This design was run with modified .lib files in place of the original ASAP7 PDK's. Gate delays, capacitances and power were changed (see the excerpt below), so these are not the results of the original ASAP7. The PDK's .lef, .gds and wire RC files are unchanged.

$ cat src/rtl/fifo_pkg.sv
// Shared FIFO helpers: pointer-width derivation and parameter legality checks.
// Latency: none (elaboration-time constant functions only).
// Backpressure: not applicable; reused by sync, async and multi-channel FIFOs.
package fifo_pkg;

    // Ceiling log2 for positive sizes; 1 maps to 0.
    function automatic int clog2(input int n);
        int r;
        r = 0;
        while ((1 << r) < n) begin
            r = r + 1;
        end
        return r;
    endfunction

    // Pointer width for a FIFO of the given depth; never narrower than 1 bit.
    function automatic int addr_w(input int depth);
        return (depth < 2) ? 1 : clog2(depth);
    endfunction

    // Depth must be a power of two so the pointers wrap for free.
    function automatic bit depth_legal(input int depth);
        return (depth >= 2) && ((depth & (depth - 1)) == 0);
    endfunction

    function automatic bit af_legal(input int af, input int depth);
        return (af >= 1) && (af <= depth);
    endfunction

    function automatic bit ae_legal(input int ae, input int depth);
        return (ae >= 0) && (ae <= depth - 1);
    endfunction

endpackage

$ cat src/rtl/fifo_sync_param_mem.sv
// Storage array: one synchronous write port, one asynchronous read port.
// Latency: write visible at the read port after the write edge; read is combinational.
// Backpressure: none; the caller gates we_i with its own accept logic.
module fifo_sync_param_mem #(
    parameter int DATA_W = 8,
    parameter int DEPTH  = 16,
    parameter int ADDR_W = 4
) (
    input  logic              clk,
    input  logic              we_i,
    input  logic [ADDR_W-1:0] waddr_i,
    input  logic [DATA_W-1:0] wdata_i,
    input  logic [ADDR_W-1:0] raddr_i,
    output logic [DATA_W-1:0] rdata_o
);

    logic [DATA_W-1:0] mem_q [DEPTH];

    // Storage is deliberately not reset; only the pointers define what is valid.
    always_ff @(posedge clk) begin
        if (we_i) begin
            mem_q[waddr_i] <= wdata_i;
        end
    end

    assign rdata_o = mem_q[raddr_i];

endmodule

$ cat src/rtl/fifo_sync_param.sv
// Single-clock FIFO with occupancy count, almost thresholds and selectable read mode.
// Latency: 1 cycle read in registered mode; head visible combinationally in FWFT mode.
// Backpressure: writes when full are dropped (unless a read pops the same cycle), reads when empty dropped; both pulse a flag.
module fifo_sync_param
    import fifo_pkg::*;
#(
    parameter int DATA_W    = 8,
    parameter int DEPTH     = 16,
    parameter int AF_THRESH = 14,
    parameter int AE_THRESH = 2,
    parameter int FWFT      = 0
) (
    input  logic                   clk,
    input  logic                   reset,
    input  logic [DATA_W-1:0]      data_in,
    input  logic                   en_write,
    input  logic                   en_read,
    output logic [DATA_W-1:0]      data_out,
    output logic                   valid_out,
    output logic                   full,
    output logic                   empty,
    output logic                   almost_full,
    output logic                   almost_empty,
    output logic [$clog2(DEPTH):0] count,
    output logic                   overflow,
    output logic                   underflow
);

    localparam int ADDR_W = addr_w(DEPTH);
    localparam int CNT_W  = ADDR_W + 1;
    localparam logic [CNT_W-1:0] DEPTH_C = CNT_W'(DEPTH);
    localparam logic [CNT_W-1:0] AF_C    = CNT_W'(AF_THRESH);
    localparam logic [CNT_W-1:0] AE_C    = CNT_W'(AE_THRESH);

    if (!depth_legal(DEPTH)) begin : g_bad_depth
        $error("fifo_sync_param: DEPTH must be a power of 2 and at least 2");
    end
    if (!af_legal(AF_THRESH, DEPTH)) begin : g_bad_af
        $error("fifo_sync_param: AF_THRESH out of range 1..DEPTH");
    end
    if (!ae_legal(AE_THRESH, DEPTH)) begin : g_bad_ae
        $error("fifo_sync_param: AE_THRESH out of range 0..DEPTH-1");
    end

    logic [ADDR_W-1:0] wr_ptr_q, wr_ptr_d;
    logic [ADDR_W-1:0] rd_ptr_q, rd_ptr_d;
    logic [CNT_W-1:0]  count_q, count_d;
    logic              ovf_q, ovf_d;
    logic              unf_q, unf_d;
    logic              rd_acc, wr_acc;
    logic [DATA_W-1:0] mem_rdata;

    assign empty        = (count_q == '0);
    assign full         = (count_q == DEPTH_C);
    assign almost_full  = (count_q >= AF_C);
    assign almost_empty = (count_q <= AE_C);
    assign count        = count_q;
    assign overflow     = ovf_q;
    assign underflow    = unf_q;

    // A full FIFO still takes a write if the same cycle frees a slot.
    assign rd_acc = en_read & ~empty;
    assign wr_acc = en_write & (~full | rd_acc);

    fifo_sync_param_mem #(
        .DATA_W (DATA_W),
        .DEPTH  (DEPTH),
        .ADDR_W (ADDR_W)
    ) u_mem (
        .clk     (clk),
        .we_i    (wr_acc),
        .waddr_i (wr_ptr_q),
        .wdata_i (data_in),
        .raddr_i (rd_ptr_q),
        .rdata_o (mem_rdata)
    );

    // Pointer, occupancy and reject-flag next state.
    always_comb begin
        wr_ptr_d = wr_ptr_q;
        rd_ptr_d = rd_ptr_q;
        count_d  = count_q;
        ovf_d    = en_write & ~wr_acc;
        unf_d    = en_read & ~rd_acc;
        if (wr_acc) begin
            wr_ptr_d = wr_ptr_q + ADDR_W'(1);
        end
        if (rd_acc) begin
            rd_ptr_d = rd_ptr_q + ADDR_W'(1);
        end
        case ({wr_acc, rd_acc})
            2'b10:   count_d = count_q + CNT_W'(1);
            2'b01:   count_d = count_q - CNT_W'(1);
            default: count_d = count_q;
        endcase
    end

    // Control state register.
    always_ff @(posedge clk or posedge reset) begin
        if (reset) begin
            wr_ptr_q <= '0;
            rd_ptr_q <= '0;
            count_q  <= '0;
            ovf_q    <= 1'b0;
            unf_q    <= 1'b0;
        end else begin
            wr_ptr_q <= wr_ptr_d;
            rd_ptr_q <= rd_ptr_d;
            count_q  <= count_d;
            ovf_q    <= ovf_d;
            unf_q    <= unf_d;
        end
    end

    if (FWFT != 0) begin : g_fwft
        // Head of queue is presented directly; data is meaningless while empty.
        assign data_out  = mem_rdata;
        assign valid_out = ~empty;
    end else begin : g_reg
        logic [DATA_W-1:0] dout_q, dout_d;
        logic              vld_q, vld_d;

        // Capture the head on an accepted read; otherwise hold data, drop valid.
        always_comb begin
            dout_d = dout_q;
            vld_d  = 1'b0;
            if (rd_acc) begin
                dout_d = mem_rdata;
                vld_d  = 1'b1;
            end
        end

        // Registered read output.
        always_ff @(posedge clk or posedge reset) begin
            if (reset) begin
                dout_q <= '0;
                vld_q  <= 1'b0;
            end else begin
                dout_q <= dout_d;
                vld_q  <= vld_d;
            end
        end

        assign data_out  = dout_q;
        assign valid_out = vld_q;
    end

endmodule
$ cat config.mk
export PLATFORM = asap7
export DESIGN_NAME = fifo_sync_param
export DESIGN_NICKNAME = d
export VERILOG_FILES = /design/src/rtl/fifo_pkg.sv /design/src/rtl/fifo_sync_param_mem.sv /design/src/rtl/fifo_sync_param.sv
export SDC_FILE = /design/constraint.sdc
export NUM_CORES = 1
export LEC_CHECK = 0
export BUFFER_PORTS_ARGS = -buffer_cell BUFx2_ASAP7_75t_R
export CORE_MARGIN = 1.5
export CORE_UTILIZATION = 55
export CORNER = TC
export CTS_CLUSTER_DIAMETER = 50
export DETAILED_ROUTE_END_ITERATION = 16
export PLACE_DENSITY = 0.74
export REMOVE_ABC_BUFFERS = 1
export SLEW_MARGIN = 20
export SYNTH_ARGS = -nofsm -noshare
export SYNTH_HDL_FRONTEND = slang
export SYNTH_SLANG_ARGS = --single-unit
export TC_NLDM_LIB_FILES = /design/modified/asap7sc7p5t_AO_RVT_TT_nldm_211120.lib /design/modified/asap7sc7p5t_INVBUF_RVT_TT_nldm_220122.lib /design/modified/asap7sc7p5t_OA_RVT_TT_nldm_211120.lib /design/modified/asap7sc7p5t_SIMPLE_RVT_TT_nldm_211120.lib /design/modified/asap7sc7p5t_SEQ_RVT_TT_nldm_220123.lib
$ cat constraint.sdc
# times in ps, capacitances in fF
create_clock -name clk -period 690 [get_ports clk]
set_input_delay 103.5 -clock clk [delete_from_list [all_inputs] [get_ports clk]]
set_output_delay 103.5 -clock clk [all_outputs]
set_load 2 [all_outputs]
$ cat asap7_excerpts/config.mk
# From asap7/config.mk (excerpt)
# A value set with ?= is a default, which the design's own settings replace.
export DONT_USE_CELLS          = *x1p*_ASAP7* *xp*_ASAP7*
export DONT_USE_CELLS          += SDF* ICG*
export IO_PLACER_H             ?= M4
export IO_PLACER_V             ?= M5
export PLACE_DENSITY ?= 0.60
export MIN_ROUTING_LAYER       ?= M2
export MIN_CLK_ROUTING_LAYER   ?= M4
export MAX_ROUTING_LAYER       ?= M7
$ cat asap7_excerpts/tech.lef
# From asap7/lef/asap7_tech_1x_201209.lef (excerpt)
LAYER M1
  TYPE ROUTING ;
  DIRECTION VERTICAL ;
  PITCH 0.036 ;
  WIDTH 0.018 ;
END M1
LAYER M2
  TYPE ROUTING ;
  DIRECTION HORIZONTAL ;
  WIDTH 0.018 ;
  PITCH 0.045 0.036 ;
END M2
LAYER M3
  TYPE ROUTING ;
  DIRECTION VERTICAL ;
  PITCH 0.036 ;
  WIDTH 0.018 ;
END M3
LAYER M4
  TYPE ROUTING ;
  DIRECTION HORIZONTAL ;
  PITCH 0.048 ;
  WIDTH 0.024 ;
END M4
LAYER M5
  TYPE ROUTING ;
  DIRECTION VERTICAL ;
  PITCH 0.048 ;
  WIDTH 0.024 ;
END M5
LAYER M6
  TYPE ROUTING ;
  DIRECTION HORIZONTAL ;
  PITCH 0.064 ;
  WIDTH 0.032 ;
END M6
LAYER M7
  TYPE ROUTING ;
  DIRECTION VERTICAL ;
  PITCH 0.064 ;
  WIDTH 0.032 ;
  TYPE ROUTING ;
  DIRECTION VERTICAL ;
END M7
# From asap7/lef/asap7sc7p5t_28_R_1x_220121a.lef (excerpt)
SITE asap7sc7p5t
  CLASS CORE ;
  SIZE 0.054 BY 0.270 ;
END asap7sc7p5t
$ cat asap7_excerpts/setRC.tcl
# From asap7/setRC.tcl (excerpt)
# kohm/um and fF/um, for estimates until the routed wires are extracted.
set_layer_rc -layer M2 -resistance 4.62311E-02 -capacitance 1.84542E-01
set_layer_rc -layer M3 -resistance 3.63251E-02 -capacitance 1.53955E-01
set_layer_rc -layer M4 -resistance 2.03083E-02 -capacitance 1.89434E-01
set_layer_rc -layer M5 -resistance 1.93005E-02 -capacitance 1.71593E-01
set_layer_rc -layer M6 -resistance 1.18619E-02 -capacitance 1.76146E-01
set_layer_rc -layer M7 -resistance 1.25311E-02 -capacitance 1.47030E-01
set_wire_rc -signal -resistance 3.23151E-02 -capacitance 1.73323E-01
set_wire_rc -clock -resistance 5.13971E-02 -capacitance 1.44549E-01
$ cat asap7_excerpts/modified/cells.lib
/* Modified .lib (not the original ASAP7 values) */
/* Excerpt of the modified library that the flow read. It holds, for a selection of cell families,
   the type with the most total area after synthesis of run 1. Some cells of the worst setup path
   after layout of run 1 are included. Some of that path's arcs have their delay table, with only
   the index points near the path's slews and loads. Where several tables fit an arc's edges, the
   slowest sets its delay; tables that set no delay on this path are left out. Further tables are
   examples, with their first few index points only. All files have the units and conditions of the
   first. Other cells, attributes and tables are omitted. */
/* /design/modified/asap7sc7p5t_AO_RVT_TT_nldm_211120.lib (modified) */
library (asap7sc7p5t_AO_RVT_TT_nldm_211120) {
  delay_model : table_lookup;
  capacitive_load_unit (1,ff);
  leakage_power_unit : "1pW";
  time_unit : "1ps";
  voltage_unit : "1V";
  nom_voltage : 0.7;
  lu_table_template (delay_template_7x7_x1) {
    variable_1 : input_net_transition;
    variable_2 : total_output_net_capacitance;
  }
  power_lut_template (power_template_7x7_x1) {
    variable_1 : input_transition_time;
    variable_2 : total_output_net_capacitance;
  }
  cell (AO21x1_ASAP7_75t_R) {
    area : 0.08748;
    leakage_power () {
      value : 215.973;
    }
    pin (Y) {
      direction : output;
      function : "(A1 * A2) + (B)";
      timing () {
        related_pin : "A1";
        timing_sense : positive_unate;
        timing_type : combinational;
        cell_rise (delay_template_7x7_x1) {
          index_1 ("5, 10, 20");
          index_2 ("0.72, 1.44, 2.88");
          values ( \
            "21.877, 26.171, 33.9734", \
            "23.3307, 27.6225, 35.4179", \
            "26.0009, 30.2973, 38.1085" \
          );
        }
      }
      internal_power () {
        related_pin : "B";
        when : "(!A1 * !A2)";
        rise_power (power_template_7x7_x1) {
          index_1 ("5, 10, 20");
          index_2 ("0.72, 1.44, 2.88");
          values ( \
            "0.157672, 0.163997, 0.169174", \
            "0.151183, 0.15715, 0.162518", \
            "0.144824, 0.149853, 0.156627" \
          );
        }
      }
    }
    pin (A1) {
      direction : input;
      capacitance : 0.522663;
      rise_capacitance : 0.522663;
      fall_capacitance : 0.51463;
    }
    pin (A2) {
      direction : input;
      capacitance : 0.535819;
      rise_capacitance : 0.535819;
      fall_capacitance : 0.535433;
    }
    pin (B) {
      direction : input;
      capacitance : 0.536493;
      rise_capacitance : 0.530639;
      fall_capacitance : 0.536493;
    }
  }
}
/* /design/modified/asap7sc7p5t_INVBUF_RVT_TT_nldm_220122.lib (modified) */
library (asap7sc7p5t_INVBUF_RVT_TT_nldm_211120) {
  lu_table_template (delay_template_7x7_x1) {
    variable_1 : input_net_transition;
    variable_2 : total_output_net_capacitance;
  }
  cell (BUFx2_ASAP7_75t_R) {
    area : 0.0729;
    leakage_power () {
      value : 222.374;
    }
    pin (Y) {
      direction : output;
      function : "A";
      timing () {
        related_pin : "A";
        timing_sense : positive_unate;
        timing_type : combinational;
        cell_rise (delay_template_7x7_x1) {
          index_1 ("5, 10, 20");
          index_2 ("1.44, 2.88");
          values ( \
            "25.3659, 30.3322", \
            "28.0285, 32.8905", \
            "32.8674, 37.7622" \
          );
        }
      }
    }
    pin (A) {
      direction : input;
      capacitance : 0.443452;
      rise_capacitance : 0.443452;
      fall_capacitance : 0.443411;
    }
  }
  cell (INVx1_ASAP7_75t_R) {
    area : 0.04374;
    leakage_power () {
      value : 74.6918;
    }
    pin (Y) {
      direction : output;
      function : "!A";
      timing () {
        related_pin : "A";
        timing_sense : negative_unate;
        timing_type : combinational;
        cell_fall (delay_template_7x7_x1) {
          index_1 ("40, 80");
          index_2 ("0.72, 1.44, 2.88, 5.76");
          values ( \
            "14.1978, 19.0702, 26.304, 37.5024", \
            "18.5725, 25.3782, 35.5204, 50.4425" \
          );
        }
      }
    }
    pin (A) {
      direction : input;
      capacitance : 0.663323;
      rise_capacitance : 0.663323;
      fall_capacitance : 0.663022;
    }
  }
}
/* /design/modified/asap7sc7p5t_OA_RVT_TT_nldm_211120.lib (modified) */
library (asap7sc7p5t_OA_RVT_TT_nldm_211120) {
  lu_table_template (delay_template_7x7_x1) {
    variable_1 : input_net_transition;
    variable_2 : total_output_net_capacitance;
  }
  cell (OA21x2_ASAP7_75t_R) {
    area : 0.10206;
    leakage_power () {
      value : 336.084;
    }
    pin (Y) {
      direction : output;
      function : "(A1 * B) + (A2 * B)";
    }
    pin (A1) {
      direction : input;
      capacitance : 0.615699;
      rise_capacitance : 0.607331;
      fall_capacitance : 0.615699;
    }
    pin (A2) {
      direction : input;
      capacitance : 0.649229;
      rise_capacitance : 0.648156;
      fall_capacitance : 0.649229;
    }
    pin (B) {
      direction : input;
      capacitance : 0.635646;
      rise_capacitance : 0.635646;
      fall_capacitance : 0.627273;
    }
  }
  cell (OA31x2_ASAP7_75t_R) {
    area : 0.2187;
    pin (Y) {
      direction : output;
      function : "(A1 * B1) + (A2 * B1) + (A3 * B1)";
      timing () {
        related_pin : "B1";
        timing_sense : positive_unate;
        timing_type : combinational;
        when : "(A1 * !A2 * !A3)";
        cell_fall (delay_template_7x7_x1) {
          index_1 ("20, 40");
          index_2 ("1.44, 2.88");
          values ( \
            "46.9437, 53.0076", \
            "57.8064, 63.8746" \
          );
        }
      }
    }
    pin (A1) {
      direction : input;
      capacitance : 0.978749;
      rise_capacitance : 0.960775;
      fall_capacitance : 0.978749;
    }
    pin (A2) {
      direction : input;
      capacitance : 0.983812;
      rise_capacitance : 0.967638;
      fall_capacitance : 0.983812;
    }
    pin (A3) {
      direction : input;
      capacitance : 1.18064;
      rise_capacitance : 1.18064;
      fall_capacitance : 1.17901;
    }
    pin (B1) {
      direction : input;
      capacitance : 0.556998;
      rise_capacitance : 0.556998;
      fall_capacitance : 0.548394;
    }
  }
}
/* /design/modified/asap7sc7p5t_SIMPLE_RVT_TT_nldm_211120.lib (modified) */
library (asap7sc7p5t_SIMPLE_RVT_TT_nldm_211120) {
  lu_table_template (delay_template_7x7_x1) {
    variable_1 : input_net_transition;
    variable_2 : total_output_net_capacitance;
  }
  power_lut_template (power_template_7x7_x1) {
    variable_1 : input_transition_time;
    variable_2 : total_output_net_capacitance;
  }
  cell (AND2x2_ASAP7_75t_R) {
    area : 0.08748;
    leakage_power () {
      value : 197.718;
    }
    pin (Y) {
      direction : output;
      function : "(A * B)";
      internal_power () {
        related_pin : "B";
        rise_power (power_template_7x7_x1) {
          index_1 ("5, 10, 20");
          index_2 ("1.44, 2.88");
          values ( \
            "0.203113, 0.212308", \
            "0.199189, 0.208284", \
            "0.192123, 0.197401" \
          );
        }
      }
    }
    pin (A) {
      direction : input;
      capacitance : 0.473659;
      rise_capacitance : 0.473659;
      fall_capacitance : 0.460701;
    }
    pin (B) {
      direction : input;
      capacitance : 0.515796;
      rise_capacitance : 0.515504;
      fall_capacitance : 0.515796;
    }
  }
  cell (AND5x2_ASAP7_75t_R) {
    area : 0.2916;
    pin (Y) {
      direction : output;
      function : "(A * B * C * D * E)";
      timing () {
        related_pin : "D";
        timing_sense : positive_unate;
        timing_type : combinational;
        cell_rise (delay_template_7x7_x1) {
          index_1 ("80, 160");
          index_2 ("5.76, 11.52");
          values ( \
            "64.212, 78.1076", \
            "72.0983, 86.1524" \
          );
        }
      }
    }
    pin (A) {
      direction : input;
      capacitance : 0.977467;
      rise_capacitance : 0.971729;
      fall_capacitance : 0.977467;
    }
    pin (B) {
      direction : input;
      capacitance : 0.929992;
      rise_capacitance : 0.929992;
      fall_capacitance : 0.896534;
    }
    pin (C) {
      direction : input;
      capacitance : 0.958262;
      rise_capacitance : 0.958262;
      fall_capacitance : 0.92416;
    }
    pin (D) {
      direction : input;
      capacitance : 0.928666;
      rise_capacitance : 0.928666;
      fall_capacitance : 0.888546;
    }
    pin (E) {
      direction : input;
      capacitance : 0.916235;
      rise_capacitance : 0.916235;
      fall_capacitance : 0.877686;
    }
  }
  cell (FAx1_ASAP7_75t_R) {
    area : 0.20412;
    leakage_power () {
      value : 299.186;
    }
    pin (CON) {
      direction : output;
      function : "(!A * !B) + (!A * !CI) + (!B * !CI)";
      timing () {
        related_pin : "CI";
        timing_sense : negative_unate;
        timing_type : combinational;
        when : "(!A * B)";
        cell_rise (delay_template_7x7_x1) {
          index_1 ("20, 40, 80, 160");
          index_2 ("0.72, 1.44, 2.88, 5.76");
          values ( \
            "23.3212, 29.2726, 40.8017, 63.8249", \
            "29.7775, 35.9397, 47.4742, 70.3521", \
            "38.8253, 47.1267, 60.826, 83.911", \
            "51.3445, 62.1687, 80.5053, 109.834" \
          );
        }
      }
    }
    pin (SN) {
      direction : output;
      function : "(A * B * !CI) + (A * !B * CI) + (!A * B * CI) + (!A * !B * !CI)";
    }
    pin (A) {
      direction : input;
      capacitance : 1.75388;
      rise_capacitance : 1.75036;
      fall_capacitance : 1.75388;
    }
    pin (B) {
      direction : input;
      capacitance : 1.91684;
      rise_capacitance : 1.91603;
      fall_capacitance : 1.91684;
    }
    pin (CI) {
      direction : input;
      capacitance : 1.43468;
      rise_capacitance : 1.43261;
      fall_capacitance : 1.43468;
    }
  }
  cell (NAND2x1_ASAP7_75t_R) {
    area : 0.08748;
    leakage_power () {
      value : 152.363;
    }
    pin (Y) {
      direction : output;
      function : "(!A) + (!B)";
      timing () {
        related_pin : "A";
        timing_sense : negative_unate;
        timing_type : combinational;
        cell_rise (delay_template_7x7_x1) {
          index_1 ("5, 10, 20");
          index_2 ("0.72, 1.44, 2.88");
          values ( \
            "12.7638, 16.4098, 23.521", \
            "14.8738, 18.6394, 25.7269", \
            "19.3734, 23.068, 30.2434" \
          );
        }
      }
    }
    pin (A) {
      direction : input;
      capacitance : 0.92087;
      rise_capacitance : 0.92087;
      fall_capacitance : 0.887193;
    }
    pin (B) {
      direction : input;
      capacitance : 0.921008;
      rise_capacitance : 0.919624;
      fall_capacitance : 0.921008;
    }
  }
  cell (NOR2x1_ASAP7_75t_R) {
    area : 0.08748;
    leakage_power () {
      value : 104.22;
    }
    pin (Y) {
      direction : output;
      function : "(!A * !B)";
      timing () {
        related_pin : "A";
        timing_sense : negative_unate;
        timing_type : combinational;
        cell_rise (delay_template_7x7_x1) {
          index_1 ("5, 10, 20");
          index_2 ("0.72, 1.44, 2.88");
          values ( \
            "11.3953, 14.84, 21.6263", \
            "13.2414, 16.7134, 23.5349", \
            "16.1725, 20.0359, 26.894" \
          );
        }
      }
    }
    pin (A) {
      direction : input;
      capacitance : 0.921251;
      rise_capacitance : 0.886644;
      fall_capacitance : 0.921251;
    }
    pin (B) {
      direction : input;
      capacitance : 0.935806;
      rise_capacitance : 0.935806;
      fall_capacitance : 0.933533;
    }
  }
  cell (OR2x2_ASAP7_75t_R) {
    area : 0.08748;
    leakage_power () {
      value : 276.342;
    }
    pin (Y) {
      direction : output;
      function : "(A) + (B)";
    }
    pin (A) {
      direction : input;
      capacitance : 0.415508;
      rise_capacitance : 0.406276;
      fall_capacitance : 0.415508;
    }
    pin (B) {
      direction : input;
      capacitance : 0.427026;
      rise_capacitance : 0.427026;
      fall_capacitance : 0.426038;
    }
  }
  cell (OR3x1_ASAP7_75t_R) {
    area : 0.08748;
    pin (Y) {
      direction : output;
      function : "(A) + (B) + (C)";
      timing () {
        related_pin : "C";
        timing_sense : positive_unate;
        timing_type : combinational;
        cell_rise (delay_template_7x7_x1) {
          index_1 ("10, 20, 40");
          index_2 ("2.88, 5.76");
          values ( \
            "39.3158, 57.3419", \
            "44.1602, 62.2087", \
            "51.3447, 69.4322" \
          );
        }
      }
    }
    pin (A) {
      direction : input;
      capacitance : 0.485037;
      rise_capacitance : 0.485037;
      fall_capacitance : 0.483318;
    }
    pin (B) {
      direction : input;
      capacitance : 0.453511;
      rise_capacitance : 0.444229;
      fall_capacitance : 0.453511;
    }
    pin (C) {
      direction : input;
      capacitance : 0.453745;
      rise_capacitance : 0.443598;
      fall_capacitance : 0.453745;
    }
  }
  cell (TIEHIx1_ASAP7_75t_R) {
    area : 0.04374;
    leakage_power () {
      value : 1.3854;
    }
    pin (H) {
      direction : output;
      function : "1";
    }
  }
  cell (XNOR2x1_ASAP7_75t_R) {
    area : 0.17496;
    leakage_power () {
      value : 388.021;
    }
    pin (Y) {
      direction : output;
      function : "(A * B) + (!A * !B)";
      timing () {
        related_pin : "B";
        timing_sense : negative_unate;
        timing_type : combinational;
        when : "!A";
        cell_rise (delay_template_7x7_x1) {
          index_1 ("10, 20, 40");
          index_2 ("0.72, 1.44");
          values ( \
            "21.0501, 26.4038", \
            "25.571, 31.2906", \
            "32.1084, 38.9018" \
          );
        }
      }
    }
    pin (A) {
      direction : input;
      capacitance : 1.59554;
      rise_capacitance : 1.56068;
      fall_capacitance : 1.59554;
    }
    pin (B) {
      direction : input;
      capacitance : 1.59217;
      rise_capacitance : 1.58071;
      fall_capacitance : 1.59217;
    }
  }
}
/* /design/modified/asap7sc7p5t_SEQ_RVT_TT_nldm_220123.lib (modified) */
library (asap7sc7p5t_SEQ_RVT_TT_nldm_220123) {
  lu_table_template (delay_template_7x7) {
    variable_1 : input_net_transition;
    variable_2 : total_output_net_capacitance;
  }
  power_lut_template (passive_power_template_7x1) {
    variable_1 : input_transition_time;
  }
  cell (DFFASRHQNx1_ASAP7_75t_R) {
    area : 0.37908;
    pin (QN) {
      direction : output;
      function : "IQN";
      timing () {
        related_pin : "CLK";
        timing_sense : non_unate;
        timing_type : rising_edge;
        cell_rise (delay_template_7x7) {
          index_1 ("10, 20, 40");
          index_2 ("1.44, 2.88, 5.76, 11.52");
          values ( \
            "100.096, 114.776, 139.042, 180.801", \
            "105.897, 120.562, 144.819, 186.613", \
            "115.466, 130.149, 154.413, 196.166" \
          );
        }
      }
    }
    pin (CLK) {
      direction : input;
      capacitance : 0.388835;
      rise_capacitance : 0.388835;
      fall_capacitance : 0.387321;
    }
    pin (D) {
      direction : input;
      capacitance : 0.47181;
      rise_capacitance : 0.47181;
      fall_capacitance : 0.469354;
    }
    pin (RESETN) {
      direction : input;
      capacitance : 0.621424;
      rise_capacitance : 0.621424;
      fall_capacitance : 0.619352;
    }
    pin (SETN) {
      direction : input;
      capacitance : 0.906738;
      rise_capacitance : 0.904882;
      fall_capacitance : 0.906738;
    }
    ff (IQN,IQNN) {
      clear : "!SETN";
      clocked_on : "CLK";
      next_state : "!D";
      preset : "!RESETN";
    }
  }
  cell (DFFHQNx1_ASAP7_75t_R) {
    area : 0.2916;
    leakage_power () {
      value : 369.877;
    }
    pin (QN) {
      direction : output;
      function : "IQN";
    }
    pin (CLK) {
      direction : input;
      capacitance : 0.398778;
      rise_capacitance : 0.398552;
      fall_capacitance : 0.398778;
      internal_power () {
        when : "(!D * !QN)";
        fall_power (passive_power_template_7x1) {
          index_1 ("5, 10, 20");
          values ( \
            "0.820587, 0.815679, 0.807244" \
          );
        }
      }
    }
    pin (D) {
      direction : input;
      capacitance : 0.46941;
      rise_capacitance : 0.46941;
      fall_capacitance : 0.466793;
    }
    ff (IQN,IQNN) {
      clocked_on : "CLK";
      next_state : "!D";
    }
  }
}
Results with the modified .lib:
---- Word level (Yosys, flattened, before mapping) ----
Memories as Yosys holds them, arrays and structs flattened. A register that Yosys moved wholly into a read port is not among the register bits.
Index checks and enable logic that the tools add are counted.
storage, ports and cells
  input bits .............................. 12
  output and inout bits ................... 20
  memory bits (writable) .................. 128
  memories ................................ 1
  logic and storage cells ................. 31
  register bits after elaboration ......... 16
memories
  memory       words  bits a word  rd ports  clocked after Yosys merged registers in  wr ports  RTL line                   RTL
  u_mem.mem_q  16     8            1         1                                        1         fifo_sync_param_mem.sv:17  logic [DATA_W-1:0] mem_q [DEPTH];
cells by class
  muxes and demuxes ....................... 4
  add/subtract/negate cells ............... 4
  bitwise logic cells ..................... 9
  magnitude comparators ................... 2
  reduce and logical (&&, ||, !) cells .... 2
  eq/ne operators ......................... 3
operators by type and width
  kind                   number
  $pmux W5 S2            1
  $add A4 B1 Y4 const B  2
  $add A5 B1 Y5 const B  1
  $eq A5 B5 Y1 const B   1
  $ge A5 B4 Y1 const B   1
  $le A5 B2 Y1 const B   1
  $logic_not A5 Y1       1
  $sub A5 B1 Y5 const B  1
  $and A1 B1 Y1          4
  $not A1 Y1             4
  $mux W1                3
  $eq A2 B1 Y1 const B   1
  $eq A2 B2 Y1 const B   1
  $reduce_bool A2 Y1     1
  $or A1 B1 Y1           1

---- Depth between registers and ports, before layout ----
Gate-level depths: netlist of run 1.
  word-level depth ........................ 7
  mapped depth ............................ 11
  depth with buffers taken out ............ 10

---- Cells and area by module ----
A second synthesis of run 1 with hierarchy kept.
second synthesis, totals
  cell total of the unflattened synthesis .. 842
  area total of the unflattened synthesis .. 110.502 µm²
by module, submodules not included
  module               cells an instance  area each (µm²)  times used
  fifo_sync_param_mem  703                90.965           1
  fifo_sync_param      139                19.537           1

---- Worst setup path after synthesis of run 1 ----
Ideal clock, no wire load.
  kind .................................... register to register
  start ................................... reg count_q[0], in the netlist count[0]
  end ..................................... reg count_q[3], in the netlist count[3]
  library setup time ...................... 42.6 ps
  period minus slack after synthesis ...... 538.1 ps
  path slack .............................. 151.9 ps
  arrival ................................. 495.6 ps
  cell stages (with the launch flop) ...... 11
  path through ............................ DFFASRHQNx1 -> AND5x2 -> OR3x1 -> INVx1 -> FAx1 -> INVx1 -> FAx1 -> INVx1 -> OR4x1 -> OA31x2 -> XNOR2x1
between the ends
  longest elaborated chain between the ends .. 7
  elaborated cells between the ends (all ways) .. 13
RTL lines
  element                                                   RTL line                RTL
  from (decl)                                               fifo_sync_param.sv:47   logic [CNT_W-1:0] count_q, count_d;
  from (signal assigned)                                    fifo_sync_param.sv:109  count_q <= count_d;
  $logic_not A5 Y1 *                                        fifo_sync_param.sv:53   assign empty = (count_q == '0);
  net empty                                                 fifo_sync_param.sv:21   output logic empty,
  $not A1 Y1 *                                              fifo_sync_param.sv:62   assign rd_acc = en_read & ~empty;
  $and A1 B1 Y1 *                                           fifo_sync_param.sv:62
  $or A1 B1 Y1                                              fifo_sync_param.sv:63   assign wr_acc = en_write & (~full | rd_acc);
  $and A1 B1 Y1                                             fifo_sync_param.sv:63
  $eq A2 B1 Y1 / $eq A2 B2 Y1 (equally long branches)       fifo_sync_param.sv:91   case ({wr_acc, rd_acc})
  $pmux W5 S2 / $reduce_bool A2 Y1 (equally long branches)  -
Mark *: on every way through the listed nets, which the timed path passes. The rest lies on a longest branch.
A chain may end at the register's enable or synchronous reset.

---- Worst setup path in the final report of run 1 ----
  start ................................... reg count_q[2], in the netlist count[2]
  end ..................................... reg count_q[3], in the netlist count[3]
between the ends
  longest elaborated chain between the ends .. 7
  elaborated cells between the ends (all ways) .. 13
RTL lines
  element                                                   RTL line
  $logic_not A5 Y1                                          fifo_sync_param.sv:53
  $not A1 Y1                                                fifo_sync_param.sv:62
  $and A1 B1 Y1                                             fifo_sync_param.sv:62
  $or A1 B1 Y1                                              fifo_sync_param.sv:63
  $and A1 B1 Y1                                             fifo_sync_param.sv:63
  $eq A2 B1 Y1 / $eq A2 B2 Y1 (equally long branches)       fifo_sync_param.sv:91
  $pmux W5 S2 / $reduce_bool A2 Y1 (equally long branches)  -
Several ways; a longest one is shown, not always the timed one.

---- Use of the excerpt's cells after synthesis of run 1 ----
instances and area
  cell                           number  area (µm²)
  DFFHQNx1                       128     37.325
  AO21x1                         171     14.959
  DFFASRHQNx1                    24      9.098
  AND2x2                         72      6.299
  BUFx2                          52      3.791
  INVx1                          80      3.499
  NAND2x1                        25      2.187
  OA21x2                         19      1.939
  XNOR2x1                        5       0.875
  OR2x2                          9       0.787
  FAx1                           2       0.408
  OR3x1                          4       0.350
  AND5x2                         1       0.292
  OA31x2                         1       0.219
  NOR2x1                         2       0.175
  TIEHIx1                        1       0.044
  types not in the excerpt (18)  212     26.827
  all cells                      808     109.073

---- Worst setup path after layout of run 1, arc by arc ----
Loads are pin plus wire capacitance. Wire resistance can move a delay away from a plain table lookup.
launch
  kind .................................... register to register
  clock arrival at the launching flip-flop .. 121.4 ps
arcs
  cell         pins       edges         wire delay to the input (ps)  input transition (ps)  fanout  load (fF)  cell delay (ps)
  DFFASRHQNx1  CLK -> QN  rise -> rise  0.0                           22.5                   8       5.67       145.0
  AND5x2       D -> Y     rise -> rise  0.6                           109.7                  5       2.90       60.1
  OR3x1        C -> Y     rise -> rise  0.4                           25.1                   5       4.03       53.1
  INVx1        A -> Y     rise -> fall  0.2                           62.7                   2       3.62       34.7
  FAx1         CI -> CON  fall -> rise  0.3                           42.0                   3       2.46       44.7
  INVx1        A -> Y     rise -> fall  0.1                           65.1                   1       1.54       23.6
  FAx1         CI -> CON  fall -> rise  0.1                           26.9                   2       1.96       35.7
  INVx1        A -> Y     rise -> fall  0.1                           56.5                   1       0.51       14.4
  OR4x1        C -> Y     fall -> fall  0.0                           16.0                   1       0.85       61.1
  OA31x2       B1 -> Y    fall -> fall  0.1                           23.6                   1       1.66       49.8
  XNOR2x1      B -> Y     fall -> rise  0.1                           20.9                   1       0.51       24.2
at the end point
  arrival ................................. 669.9 ps
  required time ........................... 774.5 ps
  path slack .............................. 104.6 ps

Results with the modified .lib:
==> results of run 1 <==
state kept, by name, summed over array words and instances, names as in the netlist:
name,count
wr_ptr_q,4
data_out,8
overflow,1
valid_out,1
count,5
underflow,1
rd_ptr_q,4
u_mem.mem_q,128
per-layer routing:
metal | up-vias | wire length, um
M1 | 2741 | -
M2 | 4071 | 840
M3 | 444 | 1140
M4 | 34 | 243
M5 | 0 | 34
M6 | 0 | 0
M7 | - | 0
logic make-up after synthesis:
kind of cell | count (synthesis) | share of synthesized area (%)
flops | 152 | 42.56
simple gates | 173 | 14.17
fa+ha+maj | 2 | 0.3743
buf+inv | 157 | 9.504
compound gates | 315 | 32.11
xor+xnor | 8 | 1.243
other cells | 1 | 0.04010
cell type report:
type | instances | area [um2]
clock buffers | 26 | 4.578
clock inverters | 6 | 0.4228
fillers | 962 | 78.25
inverters | 81 | 3.616
multi-input cells | 498 | 52.24
flip-flops and latches | 152 | 46.42
well taps | 102 | 2.974
tie cells | 24 | 1.050
repair buffers | 44 | 3.776
critical path: cells and delay by family, from the launching register on:
| kind | cells | cell delay, ps |
|---|---|---|
| AO/OA/AOI/OAI | 1 | 50 |
| XOR/XNOR | 1 | 24 |
| adder cells (fa/ha/maj) | 2 | 80 |
| buffers and inverters | 3 | 73 |
| AND/OR/NAND/NOR | 3 | 174 |
| flip-flops | 1 | 145 |
report_power, final:
part | internal [W] | switching, W
Clock | 0.000138 | 0.0000880
Sequential | 0.000697 | 0.0000921
Combinational | 0.000426 | 0.000324
worst max-delay path by stage:
stage | start | end | slack [ps]
after global placement | count[2]$_DFFE_PP0P_ | count[3]$_DFFE_PP0P_ | 142
after floorplan | rd_ptr_q[0]$_DFFE_PP0P_ | data_out[1]$_DFFE_PP0P_ | -194
after global routing | count[2]$_DFFE_PP0P_ | count[3]$_DFFE_PP0P_ | 89
after detailed placement | count[2]$_DFFE_PP0P_ | count[3]$_DFFE_PP0P_ | 122
after CTS | count[2]$_DFFE_PP0P_ | count[3]$_DFFE_PP0P_ | 111
final | count[2]$_DFFE_PP0P_ | count[3]$_DFFE_PP0P_ | 105
cell usage in the layout, fill, tap and decap left out, types with 4 or more instances in the layout:
| cell type | count |
|---|---|
| OA21x2_ASAP7_75t_R | 19 |
| BUFx3_ASAP7_75t_R | 9 |
| AOI21x1_ASAP7_75t_R | 67 |
| TIEHIx1_ASAP7_75t_R | 24 |
| BUFx2_ASAP7_75t_R | 36 |
| AO21x1_ASAP7_75t_R | 171 |
| DFFASRHQNx1_ASAP7_75t_R | 24 |
| OR2x2_ASAP7_75t_R | 9 |
| AOI211x1_ASAP7_75t_R | 9 |
| OR3x1_ASAP7_75t_R | 4 |
| NAND2x1_ASAP7_75t_R | 25 |
| AOI221x1_ASAP7_75t_R | 25 |
| AND2x2_ASAP7_75t_R | 72 |
| DFFHQNx1_ASAP7_75t_R | 128 |
| INVx1_ASAP7_75t_R | 79 |
| XNOR2x1_ASAP7_75t_R | 5 |
| OA211x2_ASAP7_75t_R | 9 |
| AO222x2_ASAP7_75t_R | 8 |
| AND3x1_ASAP7_75t_R | 56 |
| BUFx10_ASAP7_75t_R | 16 |
stage by stage:
step / instance area (um2) / util [%] / TNS (ps) / hold slack (ps)
global route: 115.1 / 59.52 / 0 / 6.934
detailed placement: 109.4 / 56.56 / 0 / 102.9
global placement: 109.4 / 56.56 / 0 / 103.1
floorplan: 103.3 / - / -1582 / 98.38
CTS: 114.5 / 59.22 / 0 / 7.688
finish: 115.1 / 59.52 / 0 / 12.91
==> summary.md, run 1 <==
| Metric | Value |
|---|---|
| Last weighted congestion value of the routability-driven placer | `0.5906` |
| Detailed router's first-iteration violation count | `123` |
| Type of the tightest min-delay check | `primary input to flip-flop` |
| Warnings from Yosys | `1` |
| Crit Path Category | `flip-flop to flip-flop` |
| Post-synth top area share | `34.22%` |
| Final Hold Vio Count | `0` |
| Clock tree from TritonCTS | `built` |
| Static leakage | `139.6 nW` |
| Final slew viol count | `0` |
| Post-synthesis average cell area | `0.1350 um2` |
| Per-cell via count in the routed design | `7.814` |
| Insertion delay to the later sink of the worst-skew pair | `125 ps` |
| I/O pin count | `32` |
| Number of buffers created by CTS | `17` |
| Flop-to-flop setup slack | `105 ps` |
| Post-route minimum period | `585.4 ps` |
| Async set-or-reset flop fraction in the synthesized netlist | `15.79%` |
| Remaining antenna violation count | `0` |
| Kind of capture point of the worst setup path | `flip-flop` |
| Layout overhead on the synthesized area | `5.507%` |
| Net count of the finished layout | `832` |
| Critical-path cell with the highest stage delay | `DFFASRHQNx1_ASAP7_75t_R` |
| Most frequently used cell type in the post-synthesis netlist | `AO21x1_ASAP7_75t_R` |
| Clock-pin transition on the worst setup and hold timing paths | `22 ps` |
| Endpoint of the worst register-to-register path | `count[3]$_DFFE_PP0P_` |
| Slew margin rel. | `26.24%` |
| CTS H-Tree Depth | `4` |
| Postcts setup bufs | `0` |
| Worst hold path cell count | `2` |
| PostCTS Resize Cnt | `0` |
| Sequential-to-total area share from yosys stat | `42.56%` |
| Count of vias placed by the detailed router | `7290` |
| Height of the chip | `17.08 um` |
| Slowest cell delay on critical path | `145 ps` |
| Result of the run | `complete, no violations` |
| Overall global routing resource usage | `9.612%` |
| Maximum operating frequency | `1.708 GHz` |
| Port buffer count | `31` |
| Cell type with the highest occurrence count on the critical path | `INVx1_ASAP7_75t_R` |
| Arrival time of the worst setup path | `670 ps` |
| GRT Residual Overflow | `0` |
| Post-synth top flop | `DFFHQNx1_ASAP7_75t_R` |
| Root buf cell | `BUFx4_ASAP7_75t_R` |
| Data required time of the critical path | `775 ps` |
| Crit start category | `flip-flop` |
| Worst slack at placement | `122.1 ps` |
| Vias in the first global route | `6692` |
| Ratio of final minimum period to clock period | `84.84%` |
| Busiest grt layer | `M2` |
| Maximum fanout along the worst path | `8` |
| Startpoint of the worst register-to-register path | `count[2]$_DFFE_PP0P_` |
| Die footprint | `291.8 um2` |
| Setup violators final | `0` |
| Start point of the worst min-delay path | `en_write` |
| Power consumption | `0.001765 W` |
| VDD IR max | `4.887 mV` |
| End point of the worst hold path | `overflow$_DFF_PP0_` |
| Worst path setup slack after routing | `104.6 ps` |
| Cell type with the largest total area after synthesis | `DFFHQNx1_ASAP7_75t_R` |
| M3 track utilization from global routing | `20.00%` |
| Worst Reg2Reg Path Length in Cells | `10` |
| Share of cells above drive strength 1 | `24.43%` |
| First-pass GRT wire length | `3506 um` |
| Diodes inserted | `0` |
| Final routed DRC violation total | `0` |
| Fin Clk Skew | `9.159 ps` |
| Total length of routed wires | `2259 um` |
| Most area-consuming cells after synthesis | `DFFHQNx1_ASAP7_75t_R, AO21x1_ASAP7_75t_R, DFFASRHQNx1_ASAP7_75t_R` |
| M2 routing resource usage after global routing | `22.44%` |
| # Max-Cap Violations | `0` |
| Final cell count without fillers | `933` |
| DIE WIDTH | `17.08 um` |
| DR WL/cell | `2.421 um` |
| Starting density of the core | `56.42%` |
| Post-synthesis cell type count | `34` |
| Post-synthesis cell count | `808` |
| Core area | `193.3 um2` |
| Cells along the critical path | `AND5x2 -> OR3x1 -> INVx1 -> FAx1 -> INVx1 -> FAx1 -> INVx1 -> OR4x1 -> OA31x2 -> XNOR2x1` |
| M4 capacity usage during global routing | `2.311%` |
| Sink count of the clock tree | `152` |
| Setup repair after global routing missed its margin | `no` |
| Maximum number of pins on one net before global-route repair | `67` |
| Leading post-synthesis cells by instance count | `AO21x1_ASAP7_75t_R, DFFHQNx1_ASAP7_75t_R, INVx1_ASAP7_75t_R, AND2x2_ASAP7_75t_R, AOI21x1_ASAP7_75t_R` |
| Area of the mapped netlist | `109.1 um2` |
| Worst Max-Slew Pin Slew | `236.0 ps` |
| Row count | `51` |
| Clock Path Buffers | `2` |
| Ratio of total power to cell area | `15330 nW/um2` |
| HPWL after detailed placement | `1453 um` |
| Total iterations of the first detailed-routing run | `4` |
| Number of register bits inferred by synthesis | `152` |
| CTS Hold Buffers Added | `2` |
| Inst Count DP | `897` |
(Power assumes the default switching activity.)
==> run 2: changes to the inputs <==
--- a/config.mk
+++ b/config.mk
@@ -11,7 +11,7 @@
 export CORNER = TC
 export CTS_CLUSTER_DIAMETER = 50
 export DETAILED_ROUTE_END_ITERATION = 16
-export PLACE_DENSITY = 0.74
+export PLACE_DENSITY = 0.77
 export REMOVE_ABC_BUFFERS = 1
 export SLEW_MARGIN = 20
 export SYNTH_ARGS = -nofsm -noshare
==> constraint.sdc (replaced) <==
# times in ps, capacitances in fF
create_clock -name clk -period 490 [get_ports clk]
set_input_delay 73.5 -clock clk [delete_from_list [all_inputs] [get_ports clk]]
set_output_delay 73.5 -clock clk [all_outputs]
set_load 2 [all_outputs]
Results with the modified .lib:
==> run 2 against run 1 <==
  * Register-to-register slack lost 100 ps
  * Clock skew shrank 0.27 ps
  * Utilization rose by 1.7 points
  * Die area did not move
  * Critical path depth unchanged
  * Worst setup slack lost 100 ps
  * Sequential cell count stayed put
  * Largest cell class unchanged
  * Highest routed layer unchanged
==> summary.md, run 2 (same netlist as run 1, synthesis figures left out) <==
| Metric | Value |
|---|---|
| Busiest grt layer | `M2` |
| GRT Residual Overflow | `0 (unchanged)` |
| Leading cell type in the layout, fill and taps excluded | `AO21x1_ASAP7_75t_R` |
| Root buf cell | `BUFx4_ASAP7_75t_R` |
| Detailed router's first-iteration violation count | `170 (+38%)` |
| Power consumption | `0.002537 W (+44%)` |
| Final routed DRC violation total | `0 (unchanged)` |
| DIE WIDTH | `17.08 um (unchanged)` |
| # Max-Cap Violations | `0 (unchanged)` |
| Port buffer count | `31 (unchanged)` |
| Insertion delay to the later sink of the worst-skew pair | `125 ps (about the same)` |
| Slew margin rel. | `37.61% (+11 points)` |
| Final slew viol count | `0 (unchanged)` |
| Final design instance area without fill | `118.4 um2 (+2.9%)` |
| Inst Count DP | `921 (+2.7%)` |
| Register with the highest flop count | `u_mem.mem_q` |
| Starting density of the core | `56.42% (unchanged)` |
| Most frequent cells in the layout | `AO21x1_ASAP7_75t_R, DFFHQNx1_ASAP7_75t_R, INVx1_ASAP7_75t_R` |
| HPWL after detailed placement | `1527 um (+5.1%)` |
| Crit start category | `flip-flop` |
| Count of vias placed by the detailed router | `7429 (+1.9%)` |
| Setup violators final | `0 (unchanged)` |
| CTS H-Tree Depth | `4 (unchanged)` |
| VDD IR max | `5.397 mV (+10%)` |
| M3 track utilization from global routing | `19.31% (-0.69 points)` |
| Layout overhead on the synthesized area | `8.595%` |
| Crit Path Category | `flip-flop to flip-flop` |
| Sink count of the clock tree | `152 (unchanged)` |
| Clock tree from TritonCTS | `built` |
| Share of cells above drive strength 1 | `27.43% (+3.0 points)` |
| Ratio of total power to cell area | `21420 nW/um2 (+40%)` |
| Core area | `193.3 um2 (unchanged)` |
| Per-cell via count in the routed design | `7.690 (-1.6%)` |
| Arrival time of the worst setup path | `582 ps (-88 ps)` |
| Maximum operating frequency | `2.052 GHz (+20%)` |
| Number of buffers created by CTS | `17 (unchanged)` |
| Ratio of final minimum period to clock period | `99.47% (+15 points)` |
| M2 routing resource usage after global routing | `22.45% (about the same)` |
| Result of the run | `complete, no violations` |
| DR WL/cell | `2.296 um (-5.2%)` |
| Kind of capture point of the worst setup path | `flip-flop` |
| Fin Clk Skew | `8.891 ps (-0.2682 ps)` |
| Final cell utilization of the core | `61.27% (+1.7 points)` |
| Remaining antenna violation count | `0 (unchanged)` |
| Total iterations of the first detailed-routing run | `3 (-1)` |
| Clock Path Buffers | `2 (unchanged)` |
| Worst Max-Slew Pin Slew | `199.7 ps (-36.39 ps)` |
| Height of the chip | `17.08 um (unchanged)` |
| Static leakage | `147.9 nW (+5.9%)` |
| Number of flip-flops under the largest register name | `128 (unchanged)` |
| Cell area after placement | `112.0 um2 (+2.4%)` |
| Total length of routed wires | `2218 um (-1.8%)` |
| Last weighted congestion value of the routability-driven placer | `0.5637 (-4.6%)` |
| Row count | `51 (unchanged)` |
| Maximum fanout along the worst path | `5 (-3)` |
| Final Hold Vio Count | `0 (unchanged)` |
| Data required time of the critical path | `585 ps (-190 ps)` |
| First-pass GRT wire length | `3486 um (-0.57%)` |
| Maximum number of pins on one net before global-route repair | `38 (-43%)` |
| Setup repair after global routing missed its margin | `yes` |
| I/O pin count | `32 (unchanged)` |
| Type of the tightest min-delay check | `primary input to flip-flop` |
| Net count of the finished layout | `865 (+4.0%)` |
| Diodes inserted | `0 (unchanged)` |
| M4 capacity usage during global routing | `2.121% (-0.19 points)` |
| Overall global routing resource usage | `9.436% (-0.18 points)` |
| Final cell count without fillers | `966 (+3.5%)` |
| Clock-pin transition on the worst setup and hold timing paths | `24 ps (about the same)` |
| Die footprint | `291.8 um2 (unchanged)` |
| Vias in the first global route | `6824 (+2.0%)` |
| Post-route minimum period | `487.4 ps (-97.96 ps)` |
==> run 2: changes by cell type in the layout (fill, tap and decap cells not counted) <==
cell                 before  now
INVx5_ASAP7_75t_R         1    3
BUFx4_ASAP7_75t_R         3    1
BUFx4f_ASAP7_75t_R        3    1
AND4x2_ASAP7_75t_R        0    1
INVx4_ASAP7_75t_R         1    5
INVx3_ASAP7_75t_R         3    1
BUFx3_ASAP7_75t_R         9   31
AND4x1_ASAP7_75t_R        1    0
BUFx12f_ASAP7_75t_R       1    0
BUFx6f_ASAP7_75t_R        0   10
BUFx24_ASAP7_75t_R        1    2
BUFx16f_ASAP7_75t_R       1    0
BUFx2_ASAP7_75t_R        36   38
==> run 2: where the power goes <==
part | internal [W] | switching [W] | total, W
combinational | 0.000625 | 0.000481 | 0.00111
clock | 0.000203 | 0.000134 | 0.000337
sequential | 0.000981 | 0.000113 | 0.00109
==> run 2: worst paths after layout <==
kind / slack (ps) / depth (start not counted) / endpoint / from
worst max-delay path: 3 / 10 / count[3]$_DFFE_PP0P_ / count[3]$_DFFE_PP0P_
worst min-delay path: 14 / 2 / u_mem.mem_q[10][0]$_DFFE_PP_ / data_in[0]
worst max register to register: 3 / 10 / count[3]$_DFFE_PP0P_ / count[3]$_DFFE_PP0P_
worst min register to register: 103 / 2 / u_mem.mem_q[12][1]$_DFFE_PP_ / u_mem.mem_q[12][1]$_DFFE_PP_
max in group asynchronous: 409 / 4 / wr_ptr_q[3]$_DFFE_PP0P_ / reset
min in group asynchronous: 21 / 4 / rd_ptr_q[1]$_DFFE_PP0P_ / reset
==> run 2: layout make-up <==
class	instances	area, um2
Fill cell	963	74.88
Multi-Input combinational cell	498	52.25
Sequential cell	152	46.42
Timing Repair Buffer	77	6.794
Clock buffer	22	4.505
Inverter	81	3.616
Tap cell	102	2.974
Tie cell	24	1.050
Clock inverter	10	0.8311
==> run 2: critical path, stage by stage (launching register included) <==
cell and delay (ps):
DFFASRHQNx1_ASAP7_75t_R 112, AND5x2_ASAP7_75t_R 53, OR3x1_ASAP7_75t_R 36, INVx1_ASAP7_75t_R 20
FAx1_ASAP7_75t_R 34, INVx1_ASAP7_75t_R 24, FAx1_ASAP7_75t_R 34, INVx1_ASAP7_75t_R 14
OR4x1_ASAP7_75t_R 54, OA31x2_ASAP7_75t_R 50, XNOR2x1_ASAP7_75t_R 25
==> run 2: metal layers <==
layer  wire [um]  part of all wire [%]
M4           245                    11
M6             0                     0
M7             0                     0
M5            32                   1.4
M3          1118                    50
M2           821                    37
==> run 2: through the flow <==
stage	hold WS [ps]	setup slack [ps]	TNS (ps)
after detailed placement	102.4	2.508	0
after global placement	102.9	14.00	0
after CTS	12.70	2.232	0
final	13.94	2.574	0
after global routing	9.164	-9.614	-9.614
after floorplan	68.38	-393.9	-12929
==> run 2: what timing repair did <==
action | 4_1_cts | 5_1_grt
hold endpoints to repair | 26 | 0
pin swaps | 0 | 6
gates resized for setup | 1 | 0
cloned | 0 | 0
setup endpoints to repair | 1 | 2
setup buffers | 0 | 8
hold buffers | 5 | 0
==> run 3: changes to the inputs <==
--- a/config.mk
+++ b/config.mk
@@ -6,6 +6,7 @@
 export NUM_CORES = 1
 export LEC_CHECK = 0
 export BUFFER_PORTS_ARGS = -buffer_cell BUFx2_ASAP7_75t_R
+export CAP_MARGIN = 15
 export CORE_MARGIN = 1.5
 export CORE_UTILIZATION = 55
 export CORNER = TC
==> constraint.sdc (replaced) <==
# times in ps, capacitances in fF
create_clock -name clk -period 490 [get_ports clk]
set_input_delay 98 -clock clk [delete_from_list [all_inputs] [get_ports clk]]
set_output_delay 98 -clock clk [all_outputs]
set_load 2 [all_outputs]
Results with the modified .lib:
==> run 3 against run 2 <==
  * Worst setup slack worse by 0.95 ps
  * Utilization is 0.14 points higher
  * Cell area is 0.22% higher
  * Sequential cell count stayed put
  * Critical path depth stayed put
  * Cell count is 0.10% lower
  * Worst hold slack better by 7.7 ps
  * Critical path type unchanged
==> summary.md, run 3 (same netlist as run 1, synthesis figures left out) <==
| Metric | Value |
|---|---|
| Worst slack at placement | `-5.611 ps (-8.119 ps)` |
| Final cell utilization of the core | `61.40% (+0.14 points)` |
| Category of cells accounting for the largest share of critical-path delay | `simple AND/OR/NAND/NOR gates` |
| Type of the tightest min-delay check | `primary input to flip-flop` |
| Slowest cell delay on critical path | `111 ps (about the same)` |
| VDD IR max | `5.652 mV (+4.7%)` |
| Diodes inserted | `0 (unchanged)` |
| Total iterations of the first detailed-routing run | `4 (+1)` |
| Clock Path Buffers | `2 (unchanged)` |
| Root buf cell | `BUFx4_ASAP7_75t_R` |
| DR WL/cell | `2.307 um (+0.46%)` |
| Setup repair after global routing missed its margin | `yes` |
| Maximum number of pins on one net before global-route repair | `38 (unchanged)` |
| Clock tree from TritonCTS | `built` |
| Result of the run | `complete, no violations` |
| Slew margin rel. | `35.91% (-1.7 points)` |
| Worst Max-Slew Pin Slew | `205.1 ps (+5.440 ps)` |
| Cell type with the highest occurrence count on the critical path | `INVx1_ASAP7_75t_R` |
| HPWL after detailed placement | `1531 um (+0.22%)` |
| I/O pin count | `32 (unchanged)` |
| Vias in the first global route | `6875 (+0.75%)` |
| Last weighted congestion value of the routability-driven placer | `0.5667 (+0.53%)` |
| Final Hold Vio Count | `0 (unchanged)` |
| Maximum operating frequency | `2.048 GHz (-0.19%)` |
| Remaining antenna violation count | `0 (unchanged)` |
| Height of the chip | `17.08 um (unchanged)` |
| Filler cells | `909 (-5.6%)` |
| Register with the highest flop count | `u_mem.mem_q` |
| GRT Residual Overflow | `0 (unchanged)` |
| Net count of the finished layout | `866 (+0.12%)` |
| Data required time of the critical path | `582 ps (-3 ps)` |
| Maximum fanout along the worst path | `4 (-1)` |
| Inst Count DP | `923 (+0.22%)` |
| Insertion delay to the later sink of the worst-skew pair | `123 ps (-2 ps)` |
| Kind of capture point of the worst setup path | `flip-flop` |
| Detailed router's first-iteration violation count | `124 (-27%)` |
| Crit path buffers/inverters | `3 (unchanged)` |
| Number of buffers created by CTS | `17 (unchanged)` |
| Register area | `46.42 um2 (unchanged)` |
| Die footprint | `291.8 um2 (unchanged)` |
| Worst path setup slack after routing | `1.627 ps (-0.9464 ps)` |
| First-pass GRT wire length | `3499 um (+0.37%)` |
| Arrival time of the worst setup path | `580 ps (-2 ps)` |
| Count of vias placed by the detailed router | `7454 (+0.34%)` |
| Ratio of total power to cell area | `21540 nW/um2 (+0.56%)` |
| Fin Clk Skew | `8.409 ps (-0.4824 ps)` |
| Total length of routed wires | `2226 um (+0.36%)` |
| Crit Path Category | `flip-flop to flip-flop` |
| Crit start category | `flip-flop` |
| Setup violators final | `0 (unchanged)` |
| Leading cell type in the layout, fill and taps excluded | `AO21x1_ASAP7_75t_R` |
| Overall global routing resource usage | `9.476% (+0.040 points)` |
| Final routed DRC violation total | `0 (unchanged)` |
| Share of cells above drive strength 1 | `27.35% (-0.084 points)` |
| Final cell count without fillers | `965 (-0.10%)` |
| Port buffer count | `31 (unchanged)` |
| Most frequent cells in the layout | `AO21x1_ASAP7_75t_R, DFFHQNx1_ASAP7_75t_R, INVx1_ASAP7_75t_R` |
| Cells along the critical path | `AND5x2 -> OR3x1 -> INVx1 -> FAx1 -> INVx1 -> FAx1 -> INVx1 -> OR4x1 -> OA31x2 -> XNOR2x1` |
| Layout overhead on the synthesized area | `8.835%` |
| Sink count of the clock tree | `152 (unchanged)` |
| Number of flip-flops under the largest register name | `128 (unchanged)` |
| Row count | `51 (unchanged)` |
| CTS H-Tree Depth | `4 (unchanged)` |
| DIE WIDTH | `17.08 um (unchanged)` |
| Starting density of the core | `56.42% (unchanged)` |
| Critical-path cell with the highest stage delay | `DFFASRHQNx1_ASAP7_75t_R` |
| Post-route minimum period | `488.4 ps (+0.9464 ps)` |
| Final slew viol count | `0 (unchanged)` |
| Ratio of final minimum period to clock period | `99.67% (+0.19 points)` |
| Core area | `193.3 um2 (unchanged)` |
| Clock-pin transition on the worst setup and hold timing paths | `23 ps (about the same)` |
| Static leakage | `149.0 nW (+0.76%)` |
| Total area of multi-input combinational cells | `52.25 um2 (unchanged)` |
| # Max-Cap Violations | `0 (unchanged)` |
| Per-cell via count in the routed design | `7.724 (+0.44%)` |
## run 3: changes by cell type in the layout (fill, tap and decap cells not counted)
cell                previous run  this run
BUFx3_ASAP7_75t_R             31        37
BUFx2_ASAP7_75t_R             38        33
INVx5_ASAP7_75t_R              3         1
BUFx24_ASAP7_75t_R             2         3
BUFx4f_ASAP7_75t_R             1         0
INVx3_ASAP7_75t_R              1         2
INVx4_ASAP7_75t_R              5         4
## run 3: timing repair
action | in CTS | in global routing
hold buffers | 2 | 0
gates resized for setup | 2 | 3
hold endpoints to repair | 23 | 0
endpoints found under the setup margin | 3 | 4
pin swaps | 4 | 5
setup buffers | 8 | 2
## run 3: metal layers
metal	wire length (um)	share of wire [%]	global-route usage, %	up-vias
M2	824	37	22.10	4105
M3	1100	49	19.27	489
M5	39	1.8	1.838	0
M1	-	-	-	2810
M7	0	0	0	-
M6	0	0	0	0
M4	261	12	2.801	50
## run 3: cell type report
cell class / instances / area share (%)
Clock buffer: 22 / 4.065
Multi-Input combinational cell: 498 / 44.02
Timing Repair Buffer: 78 / 5.859
Tap cell: 102 / 2.506
Inverter: 81 / 3.046
Tie cell: 24 / 0.8843
Sequential cell: 152 / 39.11
Clock inverter: 8 / 0.5158
## run 3: power breakdown
group	total [W]	switching (W)	internal, W	leakage, nW
combinational	0.00112	0.000486	0.000631	82.1
clock	0.000346	0.000129	0.000217	12.9
sequential	0.00109	0.000112	0.000981	54.0
## run 3: tightest hold or removal path, cell delays in order
cell and delay [ps]:
BUFx2_ASAP7_75t_R 22, BUFx2_ASAP7_75t_R 30, AND2x2_ASAP7_75t_R 23
## run 3: final timing paths
| path | from | endpoint | slack [ps] | cells after the start |
|---|---|---|---|---|
| min in group asynchronous | reset | data_out[5]$_DFFE_PP0P_ | 22 | 3 |
| max in group asynchronous | reset | data_out[6]$_DFFE_PP0P_ | 407 | 3 |
| hold / removal | en_read | underflow$_DFF_PP0_ | 22 | 3 |
| setup reg to reg | count[1]$_DFFE_PP0P_ | count[3]$_DFFE_PP0P_ | 2 | 10 |
| hold reg to reg | u_mem.mem_q[12][5]$_DFFE_PP_ | u_mem.mem_q[12][5]$_DFFE_PP_ | 104 | 2 |
| setup / recovery | count[1]$_DFFE_PP0P_ | count[3]$_DFFE_PP0P_ | 2 | 10 |
## run 3: metrics by stage
stage	TNS (ps)	area (um2)	total power, W	hold slack, ps
floorplan	-12929	103.3	0.002028	92.88
global placement	0	112.1	0.002189	102.6
detailed placement	-5.611	112.1	0.002209	102.3
CTS	0	118.4	0.002548	19.00
global route	-29.51	118.7	0.002622	15.17
finish	0	118.7	0.002557	21.63
